### src/rtl/scoreboard_hazard_unit.sv
`default_nettype none
// ============================================================================
//  Module   : scoreboard_hazard_unit
//  Brief    : Scoreboard-based hazard and forwarding unit beside the ID stage.
//             Tracks in-flight register writes by age and result latency,
//             selects a bypass stage per source operand, raises load-use and
//             branch-operand stalls, and freezes the back end while the
//             multi-cycle unit is occupied.
//  Revision : 1.0  initial release
// ============================================================================
module scoreboard_hazard_unit #(
    parameter int NREG      = 32,
    parameter int DEPTH     = 4,
    parameter int MAX_LAT   = 3,
    parameter int BR_EXTRA  = 1,
    parameter int MC_CYCLES = 8
) (
    input  logic                           clk,
    input  logic                           rst,
    input  logic                           id_valid,
    input  logic [$clog2(NREG)-1:0]        id_rs1,
    input  logic [$clog2(NREG)-1:0]        id_rs2,
    input  logic                           id_rs1_used,
    input  logic                           id_rs2_used,
    input  logic [$clog2(NREG)-1:0]        id_rd,
    input  logic                           id_rd_we,
    input  logic [$clog2(MAX_LAT+1)-1:0]   id_lat,
    input  logic                           id_branch,
    input  logic                           id_multi,
    input  logic                           flush,
    output logic [$clog2(DEPTH)-1:0]       rs1_src,
    output logic [$clog2(DEPTH)-1:0]       rs2_src,
    output logic                           pc_en,
    output logic                           if_id_en,
    output logic                           id_ex_clear,
    output logic                           ex_freeze
);

    localparam int c_RW = $clog2(NREG);
    localparam int c_AW = $clog2(DEPTH + 1);
    localparam int c_LW = $clog2(MAX_LAT + 1);
    localparam int c_SW = $clog2(DEPTH);
    localparam int c_CW = $clog2(MC_CYCLES + 1);
    // Wide enough to hold any age and any latency plus the branch surcharge.
    localparam int c_NW = $clog2(MAX_LAT + BR_EXTRA + DEPTH + 1) + 1;

    typedef enum logic [0:0] {
        MC_IDLE = 1'b0,
        MC_BUSY = 1'b1
    } mc_state_t;

    logic [NREG-1:0] valid_q, valid_d;
    logic [c_AW-1:0] age_q [NREG];
    logic [c_AW-1:0] age_d [NREG];
    logic [c_LW-1:0] lat_q [NREG];
    logic [c_LW-1:0] lat_d [NREG];
    mc_state_t       mc_state_q, mc_state_d;
    logic [c_CW-1:0] cnt_q, cnt_d;

    logic [c_RW-1:0] w_rs    [2];
    logic [1:0]      w_used;
    logic [1:0]      w_hit;
    logic [1:0]      w_ready;
    logic [c_NW-1:0] w_need  [2];
    logic [c_SW-1:0] w_src   [2];
    logic            w_raw_stall;
    logic            w_frozen;
    logic            w_issue;

    assign w_rs[0]   = id_rs1;
    assign w_rs[1]   = id_rs2;
    assign w_used[0] = id_rs1_used;
    assign w_used[1] = id_rs2_used;

    // Per-operand lookup: a hit is ready once its age has reached the
    // result latency (plus the extra compare cycle for branches in ID).
    generate
        for (genvar g = 0; g < 2; g++) begin : g_opnd
            assign w_hit[g]   = w_used[g] && (w_rs[g] != '0) && valid_q[w_rs[g]];
            assign w_need[g]  = c_NW'(lat_q[w_rs[g]]) + (id_branch ? c_NW'(BR_EXTRA) : '0);
            assign w_ready[g] = c_NW'(age_q[w_rs[g]]) >= w_need[g];
            assign w_src[g]   = (w_hit[g] && w_ready[g]) ? c_SW'(age_q[w_rs[g]]) : '0;
        end
    endgenerate

    assign w_raw_stall = id_valid && (|(w_hit & ~w_ready));
    assign w_frozen    = (mc_state_q == MC_BUSY);
    assign w_issue     = !rst && !w_frozen && !flush && !w_raw_stall && id_valid;

    // Pipeline control: reset forces a free-running pipe, then freeze > flush > stall.
    always_comb begin
        rs1_src     = w_src[0];
        rs2_src     = w_src[1];
        pc_en       = 1'b1;
        if_id_en    = 1'b1;
        id_ex_clear = 1'b0;
        ex_freeze   = 1'b0;
        if (rst) begin
            rs1_src = '0;
            rs2_src = '0;
        end else if (w_frozen) begin
            pc_en     = 1'b0;
            if_id_en  = 1'b0;
            ex_freeze = 1'b1;
        end else if (flush) begin
            id_ex_clear = 1'b1;
        end else if (w_raw_stall) begin
            pc_en       = 1'b0;
            if_id_en    = 1'b0;
            id_ex_clear = 1'b1;
        end
    end

    // Scoreboard update: age every entry while the back end moves, retire at
    // DEPTH, and let a newly issued writer overwrite any older entry.
    always_comb begin
        valid_d = valid_q;
        age_d   = age_q;
        lat_d   = lat_q;
        if (!w_frozen) begin
            for (int r = 1; r < NREG; r++) begin
                if (valid_q[r]) begin
                    if (age_q[r] >= c_AW'(DEPTH - 1)) begin
                        valid_d[r] = 1'b0;
                        age_d[r]   = c_AW'(DEPTH);
                    end else begin
                        age_d[r] = age_q[r] + 1'b1;
                    end
                end
            end
            if (w_issue && id_rd_we && (id_rd != '0)) begin
                valid_d[id_rd] = 1'b1;
                age_d[id_rd]   = c_AW'(1);
                lat_d[id_rd]   = id_lat;
            end
        end
    end

    // Multi-cycle unit occupancy: BUSY for MC_CYCLES-1 cycles after issue.
    always_comb begin
        mc_state_d = mc_state_q;
        cnt_d      = cnt_q;
        case (mc_state_q)
            MC_IDLE: begin
                if (w_issue && id_multi && (MC_CYCLES > 1)) begin
                    mc_state_d = MC_BUSY;
                    cnt_d      = c_CW'(MC_CYCLES - 1);
                end
            end
            MC_BUSY: begin
                cnt_d = cnt_q - 1'b1;
                if (cnt_q == c_CW'(1)) begin
                    mc_state_d = MC_IDLE;
                end
            end
            default: begin
                mc_state_d = MC_IDLE;
                cnt_d      = '0;
            end
        endcase
    end

    // State registers with synchronous reset.
    always_ff @(posedge clk) begin
        if (rst) begin
            valid_q <= '0;
            for (int r = 0; r < NREG; r++) begin
                age_q[r] <= '0;
                lat_q[r] <= '0;
            end
            mc_state_q <= MC_IDLE;
            cnt_q      <= '0;
        end else begin
            valid_q    <= valid_d;
            age_q      <= age_d;
            lat_q      <= lat_d;
            mc_state_q <= mc_state_d;
            cnt_q      <= cnt_d;
        end
    end

    // Writers must declare a result latency the scoreboard can represent.
    a_lat_legal : assert property (@(posedge clk) disable iff (rst)
        (id_valid && id_rd_we) |-> ((id_lat != '0) && (id_lat <= c_LW'(MAX_LAT))));

endmodule
`default_nettype wire

### config.mk
export PLATFORM = ihp-sg13g2
export DESIGN_NAME = scoreboard_hazard_unit
export DESIGN_NICKNAME = d
export VERILOG_FILES = /design/src/rtl/scoreboard_hazard_unit.sv
export SDC_FILE = /design/constraint.sdc
export NUM_CORES = 1
export LEC_CHECK = 0
export BUFFER_PORTS_ARGS = -buffer_cell sg13g2_buf_2
export CELL_PAD_IN_SITES_DETAIL_PLACEMENT = 0
export CELL_PAD_IN_SITES_GLOBAL_PLACEMENT = 1
export CORE_MARGIN = 20
export CORE_UTILIZATION = 45
export CTS_BUF_LIST = sg13g2_buf_16
export DETAILED_ROUTE_END_ITERATION = 7
export PLACE_DENSITY_LB_ADDON = 0.1
export SETUP_SLACK_MARGIN = 0.4
export SLEW_MARGIN = 20
export SYNTH_ARGS = -nofsm -noshare
export SYNTH_HDL_FRONTEND = slang
export SYNTH_SLANG_ARGS = --single-unit
### constraint.sdc
create_clock -name clk -period 3 [get_ports clk]
set_input_delay 0.6 -clock clk [delete_from_list [all_inputs] [get_ports clk]]
set_output_delay 0.6 -clock clk [all_outputs]
set_load 0.02 [all_outputs]
# --- Word level (Yosys, flattened, before mapping) ---
# Cells that the tools add are included.
op_classes:
  n_mux: 231
  reduce_logical: 25
  add_sub_neg: 34
  n_lt_le_gt_ge: 41
  n_eq_ne: 2
  n_bitwise: 10
ops:
  columns: ["op", "count"]
  rows:
  - ["$mux 3", 98]
  - ["$mux 1", 109]
  - ["$add 3x1->3 const B", 31]
  - ["$ge 3x2->1 const B", 31]
  - ["$mux 93", 1]
  - ["$and 64x64->64", 1]
  - ["$bwmux 64", 1]
  - ["$not 64->64", 1]
  - ["$or 32x32->32", 2]
  - ["$mux 32", 1]
  - ["$bmux 3 s5", 2]
  - ["$bmux 2 s5", 2]
  - ["$ge 6x6->1 const B", 3]
  - ["$lt 5x6->1 const B", 3]
  - ["$mux 2", 9]
  - ["$not 5->6", 3]
  - ["$logic_and 1x1->1", 16]
  - ["$demux 3 s5", 1]
  - ["$reduce_bool 5->1", 3]
  - ["$bmux 1 s5", 2]
  - ["$demux 2 s5", 1]
  - ["$pmux 4 s2", 1]
  - ["$lt 6x1->1 const B", 1]
  - ["$add 2x5->5", 1]
  - ["16 further kinds", 19]
totals:
  ff_bits: 197
  out_inout_bits: 8
  in_bits: 26

# --- Depth between registers and ports, before layout ---
# Gate-level depths: netlist (run 1).
logic_depth:
  ltp_word: 16
  ltp_mapped: 16
  depth_no_buf: 9

# --- Least setup slack after synthesis (run 1) ---
# OpenSTA, ideal clock, no wires.
synth_path:
  path_type: "input to output"
  from: "in id_rs1[1]"
  to: "out pc_en"
  path_stages: 14
  setup_slack_ns: 0.076
  required_ns: 2.400
  path_buffers: 6
  arrival_ns: 2.324
  path_cell_list: "buf_4 buf_4 mux4_1 mux2_1 mux2_1 a22oi_1 a21o_1 buf_2 a21o_1 buf_8 buf_2 a21oi_1 o21ai_1 buf_1"
synth_between:
  elab_chain_len: 14
  word_cells_on_any_way: 22
  cone_classes: "1 x add/sub; 1 x order compare; 12 x mux; 3 x bitwise; 5 x reduce/logical"
synth_rtl:
  columns: ["element", "line_no", "source"]
  rows:
  - ["start: declaration", "21", "input logic [$clog2(NREG)-1:0] id_rs1,"]
  - ["$not 5->6 (implied by the code)", "80, 81", null]
  - ["$bmux 2 s5", "80", "assign w_need[g] = c_NW'(lat_q[w_rs[g]]) + (id_branch ? c_NW'(BR_EXTRA) : '0);"]
  - ["$mux 2 (implied by the code) (2 in series)", "80", null]
  - ["$add 2x5->5", "80", null]
  - ["$ge 3x5->1", "81", "assign w_ready[g] = c_NW'(age_q[w_rs[g]]) >= w_need[g];"]
  - ["$not 2->2", "86", "assign w_raw_stall = id_valid && (|(w_hit & ~w_ready));"]
  - ["$and 2x2->2 *", "86", null]
  - ["$reduce_or 2->1 *", "86", null]
  - ["$logic_and 1x1->1 *", "86", null]
  - ["$mux 1 * (4 in series)", null, null]
  - ["end: declaration", "33", "output logic pc_en,"]
# Every way passes the cells marked *; elsewhere a longest branch is shown, timed or not. The select of a mux whose other input is x is not followed.

# --- Final worst setup path (run 1) ---
layout_path:
  from: "in id_rs2[2]"
  to: "out id_ex_clear"
layout_between:
  elab_chain_len: 14
  word_cells_on_any_way: 22
  cone_classes: "1 x add/sub; 1 x order compare; 12 x mux; 3 x bitwise; 5 x reduce/logical"
layout_rtl:
  columns: ["element", "line_no", "source"]
  rows:
  - ["start: declaration", "22", "input logic [$clog2(NREG)-1:0] id_rs2,"]
  - ["$not 5->6 (implied by the code)", "80, 81", null]
  - ["$bmux 2 s5", "80", null]
  - ["$mux 2 (implied by the code) (2 in series)", "80", null]
  - ["$add 2x1->3", "80", null]
  - ["$ge 3x3->1", "81", null]
  - ["$not 2->2", "86", null]
  - ["$and 2x2->2 *", "86", null]
  - ["$reduce_or 2->1 *", "86", null]
  - ["$logic_and 1x1->1 *", "86", null]
  - ["$mux 1 *", "107", "end else if (w_raw_stall) begin"]
  - ["$mux 1 *", "105", "end else if (flush) begin"]
  - ["$mux 1 *", "101", "end else if (w_frozen) begin"]
  - ["$mux 1 *", "98", "if (rst) begin"]
  - ["end: declaration", "35", "output logic id_ex_clear,"]
# Marks and branches as above.

==> metrics.md, run 1 <==
| Metric | Value |
|---|---|
| CP Cell Sequence | `buf_16 > buf_8 > mux2_1 > mux4_1 > and2_1 > nor4_2 > buf_2 > o21ai_1 > a21o_1 > buf_1 > a21oi_2 > o21ai_1 > buf_2 > a21oi_2 > buf_8` |
| DRT Metal2 WL | `approximately 30000 µm` |
| GRT Util Overall | `0.1009` |
| Site row count | `63` |
| Worst min-delay path category | `flop to flop` |
| Maximum buffer depth of the clock tree | `3` |
| Core Box Area | `57380 µm²` |
| N_taps | `0` |
| Final setup vio count | `0` |
| Crit-path max FO | `8` |
| Yosys reg bits | `195` |
| Skew final | `0.008274 ns` |
| Synth Cell Area | `~26000 µm²` |
| R2r setup slk | `roughly 0.64 ns` |
| CTS HTree Levels | `5` |
| Inserted Clock Buffers | `49` |
| Tmin final | `~2.9 ns` |
| DR pass1 iterations | `4` |
| Fraction of synthesized cell area in xor and xnor cells | `0.001108` |
| Area share of and/or/nand/nor cells after synthesis | `0.1776` |
| ANT nets after route | `0` |
| Worst slew margin | `0.7929` |
| Max Cap Viol | `0` |
| Worst Path Arrival | `2.25 ns` |
| Crit share post-route | `0.9512` |
| DP HPWL | `48120 µm` |
| Crit path required time | `2.40 ns` |
| Hold Path Sink | `valid_q[0]` |
| Worst reg-to-reg path cell count | `15` |
| Post-synth cell types | `36` |
| Starting Density | `0.4566` |
| Antenna violations before repair | `0` |
| Mux cell area share after synthesis | `0.2140` |
| Top_reg_cell synth | `dfrbpq_1` |
| Fmax achieved | `roughly 0.35 GHz` |
| Max IR drop VDD | `between 7 and 8 mV` |
| Final wirelength | `61490 µm` |
| Clock Tree Root | `buf_16` |
| Initial DRC Count | `between 600 and 700` |
| RSZ-0062 raised after global routing | `yes` |
| Reg-to-reg startpoint | `age_q[9]` |
| GPL Wtd Cong | `between 0.5 and 0.6` |
| IO Pins | `34` |
| Slowest cell on crit path | `mux4_1` |
| CTS tree | `done` |
| Port bufs | `33` |
| Worst path max stage delay | `approximately 0.21 ns` |
| Place WS | `-0.04797 ns` |
| Compound-gate portion of the synthesized area | `0.1180` |
| Layout Utilization | `0.5187` |
| First-pass GRT wire length | `approximately 91000 µm` |
| Die Wd | `281.3 µm` |
| Routed vias | `between 10000 and 15000` |
| Worst skew pair latency | `around 0.3 ns` |
| Metal3 wire len | `around 29000 µm` |
| Worst-Margin Slew | `~0.52 ns` |
| Ratio of cells with drive above 1 in the final layout | `0.1024` |
| Crit path capture type | `output pin` |
| Power Total | `approximately 0.0075 W` |
| Residual DRC count | `0` |
| Setup Crit Path Kind | `input pin to output pin` |
| Post-layout nets | `about 1800` |
| Metal4 WL | `between 1500 and 2000 µm` |
| Worst hold start | `valid_q[0]` |
| Mean area per synthesized cell | `17.28 µm²` |
| Final setup margin | `0.1465 ns` |
| Final Hold Viols | `0` |
| Hold depth | `1` |
| Clock sinks | `roughly 200` |
| Sequential share of the synthesized area | `0.3646` |
| Grt ovf | `0` |
| Via density | `6.633` |
| Hold Slack | `about 0.28 ns` |
| Vias in the first global route | `between 10000 and 15000` |
| Number of synthesis warnings | `1` |
| Setup_tns | `0 ns` |
| Largest family of logic cells by synthesized area | `multiplexers` |
| Gate count of the mapped netlist | `approximately 1500` |
| FF-to-FF End | `valid_q[6]` |
| Die Y | `around 280 µm` |
| Mean routed wirelength per cell | `about 35 µm` |
| Power per Cell Area | `253.4 nW/µm²` |
| Slew Viols, Final | `0` |
| Largest net degree at the start of global routing | `17` |
| N_diodes | `0` |
| Run status | `finished, violations left` |
| Clock-pin slew on the worst setup and hold paths | `approximately 0.020 ns` |
| Cell leakage power | `roughly 1900 nW` |
| Max-fanout violation count | `1` |
| Full die area | `about 80000 µm²` |
| Crit path launch type | `input pin` |
| Failing checks | `fanout limit` |
| Area grow syn2layout | `13.59%` |
-- layer usage --
metal,GRT usage,part of all wire
Metal2,0.2357,0.50
Metal5,0,0.00083
Metal3,0.1730,0.47
Metal4,0.001247,0.027
-- metrics by stage --
stage | cell area, µm² | instances
after floorplan | 27830 | 1710
after global placement | 26470 | 1650
after detailed placement | 26470 | 1650
after CTS | 29490 | 1722
after global routing | 29770 | 1738
final | 29770 | 1738
-- synth_stat cells (all sizes together), types with 17 or more instances --
cell | instances | area, µm²
and3 | 17 | 215.9
nand2 | 65 | 471.7
o21ai | 123 | 1116
inv | 22 | 119.8
nor2 | 47 | 344.7
nand3 | 43 | 390.1
mux4 | 91 | 3467
nand3b | 24 | 304.8
nor2b | 106 | 965.3
nand2b | 56 | 508.0
and4 | 26 | 377.4
dfrbpq | 195 | 9553
nor4 | 18 | 206.8
buf | 276 | 3139
mux2 | 118 | 2141
a21oi | 161 | 1471
nor3 | 44 | 399.2
-- worst max-delay path by stage --
stage | startpoint | endpoint | depth (start not counted)
global route | id_rs2[2] | id_ex_clear | 15
floorplan | id_rs2[0] | pc_en | 16
detailed placement | id_rs2[2] | rs2_src[1] | 14
global placement | id_rs2[2] | rs2_src[0] | 14
finish | id_rs2[2] | id_ex_clear | 15
CTS | id_rs2[2] | pc_en | 13
-- logic make-up after synthesis --
| kind of cell | after synthesis |
|---|---|
| simple gates | 487 |
| compound gates | 324 |
| buf+inv | 298 |
| mux | 209 |
| flops | 195 |
| xor+xnor | 2 |
| other cells | 1 |
-- area by class of cell --
| class | count | area, µm² |
|---|---|---|
| multi-input combinational | 1022 | 13480 |
| clock inverter | 3 | 16.33 |
| clock buffer | 49 | 2223 |
| sequential | 195 | 9553 |
| tie | 195 | 1415 |
| inverter | 22 | 121.6 |
| fill | 3190 | 27620 |
| timing repair buffer | 252 | 2957 |
-- flip-flops by register name, indices dropped and copies added (netlist names) --
name,cells
cnt_q,4
mc_state_q,1
lat_q,62
valid_q,32
age_q,96
-- repair_timing --
action,in CTS,in global routing
pin swaps,40,24
endpoints found under the setup margin,39,83
setup buffers,20,16
hold buffers,0,0
resized for setup,62,21
-- cell usage in the layout (no fill, tap or decap), types with 11 or more instances in the layout --
master,n
buf_4,15
nor4_1,13
and3_1,16
o21ai_1,123
nor3_1,42
tiehi,195
buf_2,52
nor2_1,46
a21o_1,15
a21oi_1,157
mux4_1,91
nand2_1,63
buf_16,63
nor2b_1,101
nand4_1,12
nand3_1,43
buf_1,147
inv_1,24
nand2b_1,56
a22oi_1,13
mux2_1,118
and4_1,26
nand3b_1,24
or4_1,14
a221oi_1,11
dfrbpq_1,195
buf_8,24
-- power breakdown --
group / total [W] / internal, W / switching, W
clock network: 0.00335 / 0.00237 / 0.000981
registers: 0.00362 / 0.00358 / 0.0000471
logic: 0.000567 / 0.000307 / 0.000259
total: 0.00754 / 0.00625 / 0.00129
-- critical path: cells and delay by family --
kind | cells | cell delay, ns
buffers and inverters | 6 | 0.55
AO/OA/AOI/OAI | 5 | 0.45
AND/OR/NAND/NOR | 2 | 0.27
multiplexers | 2 | 0.37
No activity file was read; power rests on OpenSTA's default activity.
==> run 2: changes to the inputs <==
--- a/config.mk
+++ b/config.mk
@@ -14,2 +14,3 @@
 export DETAILED_ROUTE_END_ITERATION = 7
+export MAX_ROUTING_LAYER = Metal4
 export PLACE_DENSITY_LB_ADDON = 0.1
==> constraint.sdc (replaced) <==
create_clock -name clk -period 3 [get_ports clk]
set_input_delay 0.3 -clock clk [delete_from_list [all_inputs] [get_ports clk]]
set_output_delay 0.3 -clock clk [all_outputs]
set_load 0.02 [all_outputs]
==> metrics.md, run 2 (synthesized netlist as in run 1, its figures left out) <==
| Metric | Value |
|---|---|
| Final Hold Viols | `0` |
| Antenna violations before repair | `0` |
| Reg-to-reg startpoint | `age_q[67]` |
| GRT Util Overall | `0.1421` |
| Final wirelength | `62370 µm` |
| Crit path required time | `around 3.2 ns` |
| Max Cap Viol | `0` |
| Power Total | `between 0.007 and 0.008 W` |
| Crit path launch type | `input pin` |
| Hold Path Sink | `age_q[95]` |
| Setup_tns | `0 ns` |
| Worst Path Arrival | `around 2.7 ns` |
| Crit-path max FO | `8` |
| Hold depth | `2` |
| Power per Cell Area | `~260 nW/µm²` |
| Worst min-delay path category | `input pin to flop` |
| Residual DRC count | `0` |
| Worst skew pair latency | `~0.3 ns` |
| Max IR drop VDD | `about 6.4 mV` |
| Largest net degree at the start of global routing | `17` |
| GPL Wtd Cong | `between 0.6 and 0.7` |
| Final non-filler cell total | `1669` |
| First-pass GRT wire length | `between 90000 and 100000 µm` |
| N_diodes | `0` |
| Area grow syn2layout | `7.907%` |
| FF-to-FF End | `lat_q[32]` |
| CP Cell Sequence | `buf_4 > buf_8 > buf_4 > mux2_1 > mux4_1 > a22oi_1 > and3_1 > a22oi_1 > a21o_2 > a21oi_2 > buf_1 > buf_2 > buf_1 > or4_1 > mux2_1` |
| Cell leakage power | `between 1500 and 2000 nW` |
| Failing checks | `fanout limit` |
| Grt ovf | `0` |
| Worst reg-to-reg path cell count | `14` |
| Initial DRC Count | `614` |
| Setup Crit Path Kind | `input pin to flop` |
| Area after DPL | `about 26000 µm²` |
| Final setup vio count | `0` |
| ANT nets after route | `0` |
| Slowest cell on crit path | `mux4_1` |
| RSZ-0062 raised after global routing | `no` |
| Starting Density | `0.4566` |
| Fillers | `3314` |
| Maximum buffer depth of the clock tree | `3` |
| N_taps | `0` |
| DP HPWL | `48630 µm` |
| Skew final | `roughly 0.0052 ns` |
| Ratio of cells with drive above 1 in the final layout | `0.07669` |
| Die Y | `~280 µm` |
| Port bufs | `33` |
| R2r setup slk | `about 0.6 ns` |
| Worst path max stage delay | `around 0.22 ns` |
| Core Box Area | `around 57000 µm²` |
| Crit share post-route | `0.8365` |
| Post-Layout Inst Area | `around 28000 µm²` |
| Hold Slack | `around 0.22 ns` |
| IO Pins | `34` |
| CTS tree | `done` |
| Worst slew margin | `0.7718` |
| Fmax achieved | `~0.4 GHz` |
| Largest Register | `age_q` |
| Mean routed wirelength per cell | `37.37 µm` |
| Storage element area | `around 9600 µm²` |
| Post-layout nets | `approximately 1700` |
| Cts hold-fix bufs | `0` |
| Placed insts | `approximately 1600` |
| Die Wd | `~280 µm` |
| Clock sinks | `~200` |
| Crit path capture type | `flop` |
| Worst-Margin Slew | `0.5721 ns` |
| Slew Viols, Final | `0` |
| Vias in the first global route | `roughly 12000` |
| Site row count | `63` |
| Tmin final | `~2.5 ns` |
| Clock Tree Root | `buf_16` |
| Worst hold start | `rst` |
| Max-fanout violation count | `1` |
| CTS HTree Levels | `5` |
| Full die area | `79140 µm²` |
| Max reg flops | `between 90 and 100` |
| Footprint of the multi-input gates | `roughly 13000 µm²` |
| Top Registers | `age_q: 96 flops, lat_q: 62 flops, valid_q: 32 flops` |
| Clock-pin slew on the worst setup and hold paths | `~0.02 ns` |
| Run status | `finished, violations left` |
| Via density | `6.798` |
| Routed vias | `between 10000 and 15000` |
| Most frequent cells in the layout | `dfrbpq_1 (195), tiehi (195), a21oi_1 (158), o21ai_1 (123), mux2_1 (118)` |
| Inserted Clock Buffers | `49` |
| DR pass1 iterations | `5` |
run 2: cell count changes in the layout (fill, tap and decap cells not counted), moves of 4 or more:
cell	previous run	this run
nor4_2	5	1
nor2b_2	5	1
buf_4	15	5
buf_2	52	60
buf_8	24	5
buf_1	147	113
nor4_1	13	17
nor2b_1	101	105
buf_16	63	49
run 2: stage by stage:
stage / setup slack, ns / utilization
after global routing: 0.4019 / 0.4928
after floorplan: 0.6760 / -
final: 0.4904 / 0.4928
after global placement: 0.1465 / 0.4526
after detailed placement: 0.1122 / 0.4526
after CTS: 0.4179 / 0.4923
run 2: where the power goes:
| group | total (W) | switching (W) | internal, W |
|---|---|---|---|
| sequential | 0.00363 | 0.0000498 | 0.00358 |
| combinational | 0.000498 | 0.000245 | 0.000253 |
| clock | 0.00334 | 0.000974 | 0.00237 |
| total | 0.00747 | 0.00127 | 0.00620 |
run 2: layout make-up:
| cell class | count | area share |
|---|---|---|
| multi-input cells | 1022 | 0.4737 |
| inverters | 22 | 0.004235 |
| repair buffers | 183 | 0.05499 |
| flip-flops and latches | 195 | 0.3378 |
| clock inverters | 3 | 0.0005775 |
| tie cells | 195 | 0.05005 |
| clock buffers | 49 | 0.07861 |
run 2: how the worst max path moves through the flow:
stage / startpoint / to / slack, ns / cells after the start
after floorplan: id_rs1[1] / pc_en / 0.68 / 14
after global placement: id_rs2[0] / age_q[18] / 0.15 / 12
after detailed placement: id_rs2[0] / lat_q[49] / 0.11 / 14
after CTS: id_rs2[0] / pc_en / 0.42 / 13
after global routing: id_rs1[0] / pc_en / 0.40 / 13
final: id_rs2[0] / lat_q[49] / 0.49 / 15
run 2: what timing repair did:
item                                    CTS  global route
gates resized for setup                   3             9
setup buffers                             3             1
pin swaps                                 2             1
endpoints found under the setup margin    3            44
gates cloned                              0             0
run 2: worst max-delay path: cells and delay by family:
| family | cells | cell delay (ns) |
|---|---|---|
| AOI/OAI and AO/OA | 4 | 0.53 |
| buffers and inverters | 6 | 0.82 |
| muxes | 3 | 0.59 |
| and+or+nand+nor | 2 | 0.43 |
run 2: metal layers:
metal   wire length [µm]  GRT usage  vias to the layer above  share of wire
Metal1                 -          -                     5711              -
Metal2             31250     0.2467                     5373           0.50
Metal3             29060     0.1712                      262           0.47
Metal4              2056          0                        0          0.033
Metal5                 0          -                        -              0
==> run 3: changes to the inputs <==
Clock period 3 ns to 2.62 ns, I/O delays scaled along.
==> metrics.md, run 3 (synthesized netlist as in run 1, its figures left out) <==
| Metric | Value |
|---|---|
| Metal4 WL | `~2400 µm` |
| Via density | `between 6 and 7` |
| Worst min-delay path category | `input pin to flop` |
| Most frequent cells in the layout | `tiehi (195), a21oi_1 (158), buf_1 (149), dfrbpq_1 (133), o21ai_1 (123)` |
| Routed vias | `between 10000 and 15000` |
| Failing checks | `fanout limit` |
| Max reg flops | `96` |
| Largest net degree at the start of global routing | `17` |
| Area grow syn2layout | `12.56%` |
| Final wirelength | `63310 µm` |
| Initial DRC Count | `576` |
| Critical Path End | `if_id_en` |
| Worst reg-to-reg path cell count | `14` |
| Vias in the first global route | `between 10000 and 15000` |
| Final Hold Viols | `0` |
| Metal3 wire len | `between 20000 and 30000 µm` |
| Worst slew margin | `0.8114` |
| Crit path required time | `approximately 2.4 ns` |
| CTS HTree Levels | `5` |
| Most common cell after layout, fill and taps aside | `tiehi` |
| Clock sinks | `between 150 and 200` |
| DRT Metal2 WL | `approximately 32000 µm` |
| Core Box Area | `between 50000 and 60000 µm²` |
| Inserted Clock Buffers | `49` |
| Die Wd | `281.3 µm` |
| N_taps | `0` |
| Final non-filler cell total | `about 1700` |
| Cell leakage power | `1910 nW` |
| Clock-pin slew on the worst setup and hold paths | `0.02 ns` |
| N_diodes | `0` |
| ANT nets after route | `0` |
| Max Cap Viol | `0` |
| Layout Utilization | `0.5140` |
| Setup_tns | `0 ns` |
| Clock Tree Root | `buf_16` |
| CTS tree | `done` |
| Worst Path Arrival | `about 2.0 ns` |
| Maximum buffer depth of the clock tree | `3` |
| Area after DPL | `between 20000 and 30000 µm²` |
| First-pass GRT wire length | `between 90000 and 100000 µm` |
| Worst-Margin Slew | `0.4730 ns` |
| Setup Crit Path Kind | `input pin to output pin` |
| Full die area | `79140 µm²` |
| Crit-path max FO | `8` |
| Tmin final | `approximately 2.3 ns` |
| Slew Viols, Final | `0` |
| Top Registers | `age_q: 96 flops, lat_q: 62 flops, valid_q: 32 flops` |
| RSZ-0062 raised after global routing | `yes` |
| Max-fanout violation count | `1` |
| R2r setup slk | `around 0.46 ns` |
| Post-layout nets | `roughly 1800` |
| FF-to-FF End | `lat_q[1]` |
| Ratio of cells with drive above 1 in the final layout | `0.1379` |
| Placed insts | `around 1600` |
| Die Y | `roughly 280 µm` |
| Starting Density | `0.4566` |
| Port bufs | `33` |
| Worst skew pair latency | `around 0.30 ns` |
| Site row count | `63` |
| GRT Util Overall | `0.1436` |
| Worst setup path startpoint | `id_rs1[0]` |
| Power per Cell Area | `292.4 nW/µm²` |
| Antenna violations before repair | `0` |
| Crit path launch type | `input pin` |
| Crit share post-route | `0.8645` |
| Reg-to-reg startpoint | `age_q[72]` |
| Mean routed wirelength per cell | `approximately 36 µm` |
| Fmax achieved | `around 0.44 GHz` |
| Residual DRC count | `0` |
| DP HPWL | `about 48000 µm` |
| Post-Layout Inst Area | `29490 µm²` |
| Largest Register | `age_q` |
| DR pass1 iterations | `4` |
| Crit path capture type | `output pin` |
| Run status | `finished, violations left` |
| GPL Wtd Cong | `0.5956` |
| Grt ovf | `0` |
| IO Pins | `34` |
| Final setup vio count | `0` |
| Max IR drop VDD | `4.980 mV` |
| Skew final | `0.005486 ns` |
## run 3: worst min path at each step
stage | depth (start not counted) | startpoint | end | slack, ns
2_1_floorplan | 1 | valid_q[0] | valid_q[0] | 0.26
3_3_place_gp | 1 | valid_q[0] | valid_q[0] | 0.27
3_5_place_dp | 1 | valid_q[0] | valid_q[0] | 0.28
4_1_cts | 2 | id_lat[1] | lat_q[9] | 0.22
5_1_grt | 2 | id_lat[1] | lat_q[25] | 0.23
6_report | 2 | id_lat[1] | lat_q[25] | 0.27
## run 3: cell type report
| type | count | area, µm² |
|---|---|---|
| Clock buffer | 49 | 2223 |
| Clock inverter | 3 | 16.33 |
| Fill cell | 3249 | 27890 |
| Inverter | 22 | 119.8 |
| Multi-Input combinational cell | 1022 | 13480 |
| Sequential cell | 195 | 9665 |
| Tie cell | 195 | 1415 |
| Timing Repair Buffer | 255 | 2578 |
## run 3: metal layers
layer,track usage,share of wire,vias to the layer above
Metal1,-,-,5849
Metal3,0.1709,0.46,347
Metal4,0.001464,0.039,0
Metal5,-,0,-
Metal2,0.2507,0.50,5527
## run 3: what timing repair did
item,in CTS,in global routing
hold buffers,0,0
resized for setup,76,49
setup buffers,43,16
endpoints found under the setup margin,96,110
pin swaps,17,19
## run 3: critical path, cell delays in order
cell and delay (ns):
buf_4 0.10, buf_16 0.09, buf_8 0.07, buf_8 0.08, mux2_1 0.16, mux4_1 0.24
a22oi_1 0.11, and2_2 0.15, a22oi_1 0.07, a21o_1 0.15, a21o_2 0.16, a21oi_2 0.07
o21ai_1 0.07, buf_2 0.13, buf_8 0.09
## run 3: where the power goes
part	internal, W	switching (W)
registers	0.00410	0.0000479
clock network	0.00271	0.00113
logic	0.000322	0.000302
total	0.00714	0.00148
## run 3: stage by stage
step	power (W)	worst slack [ns]	hold WS [ns]
floorplan	0.004647	0.4010	0.2565
global placement	0.004749	-0.1850	0.2684
detailed placement	0.004754	-0.1358	0.2765
CTS	0.008632	0.3411	0.2180
global route	0.008834	0.2253	0.2332
finish	0.008623	0.3549	0.2680
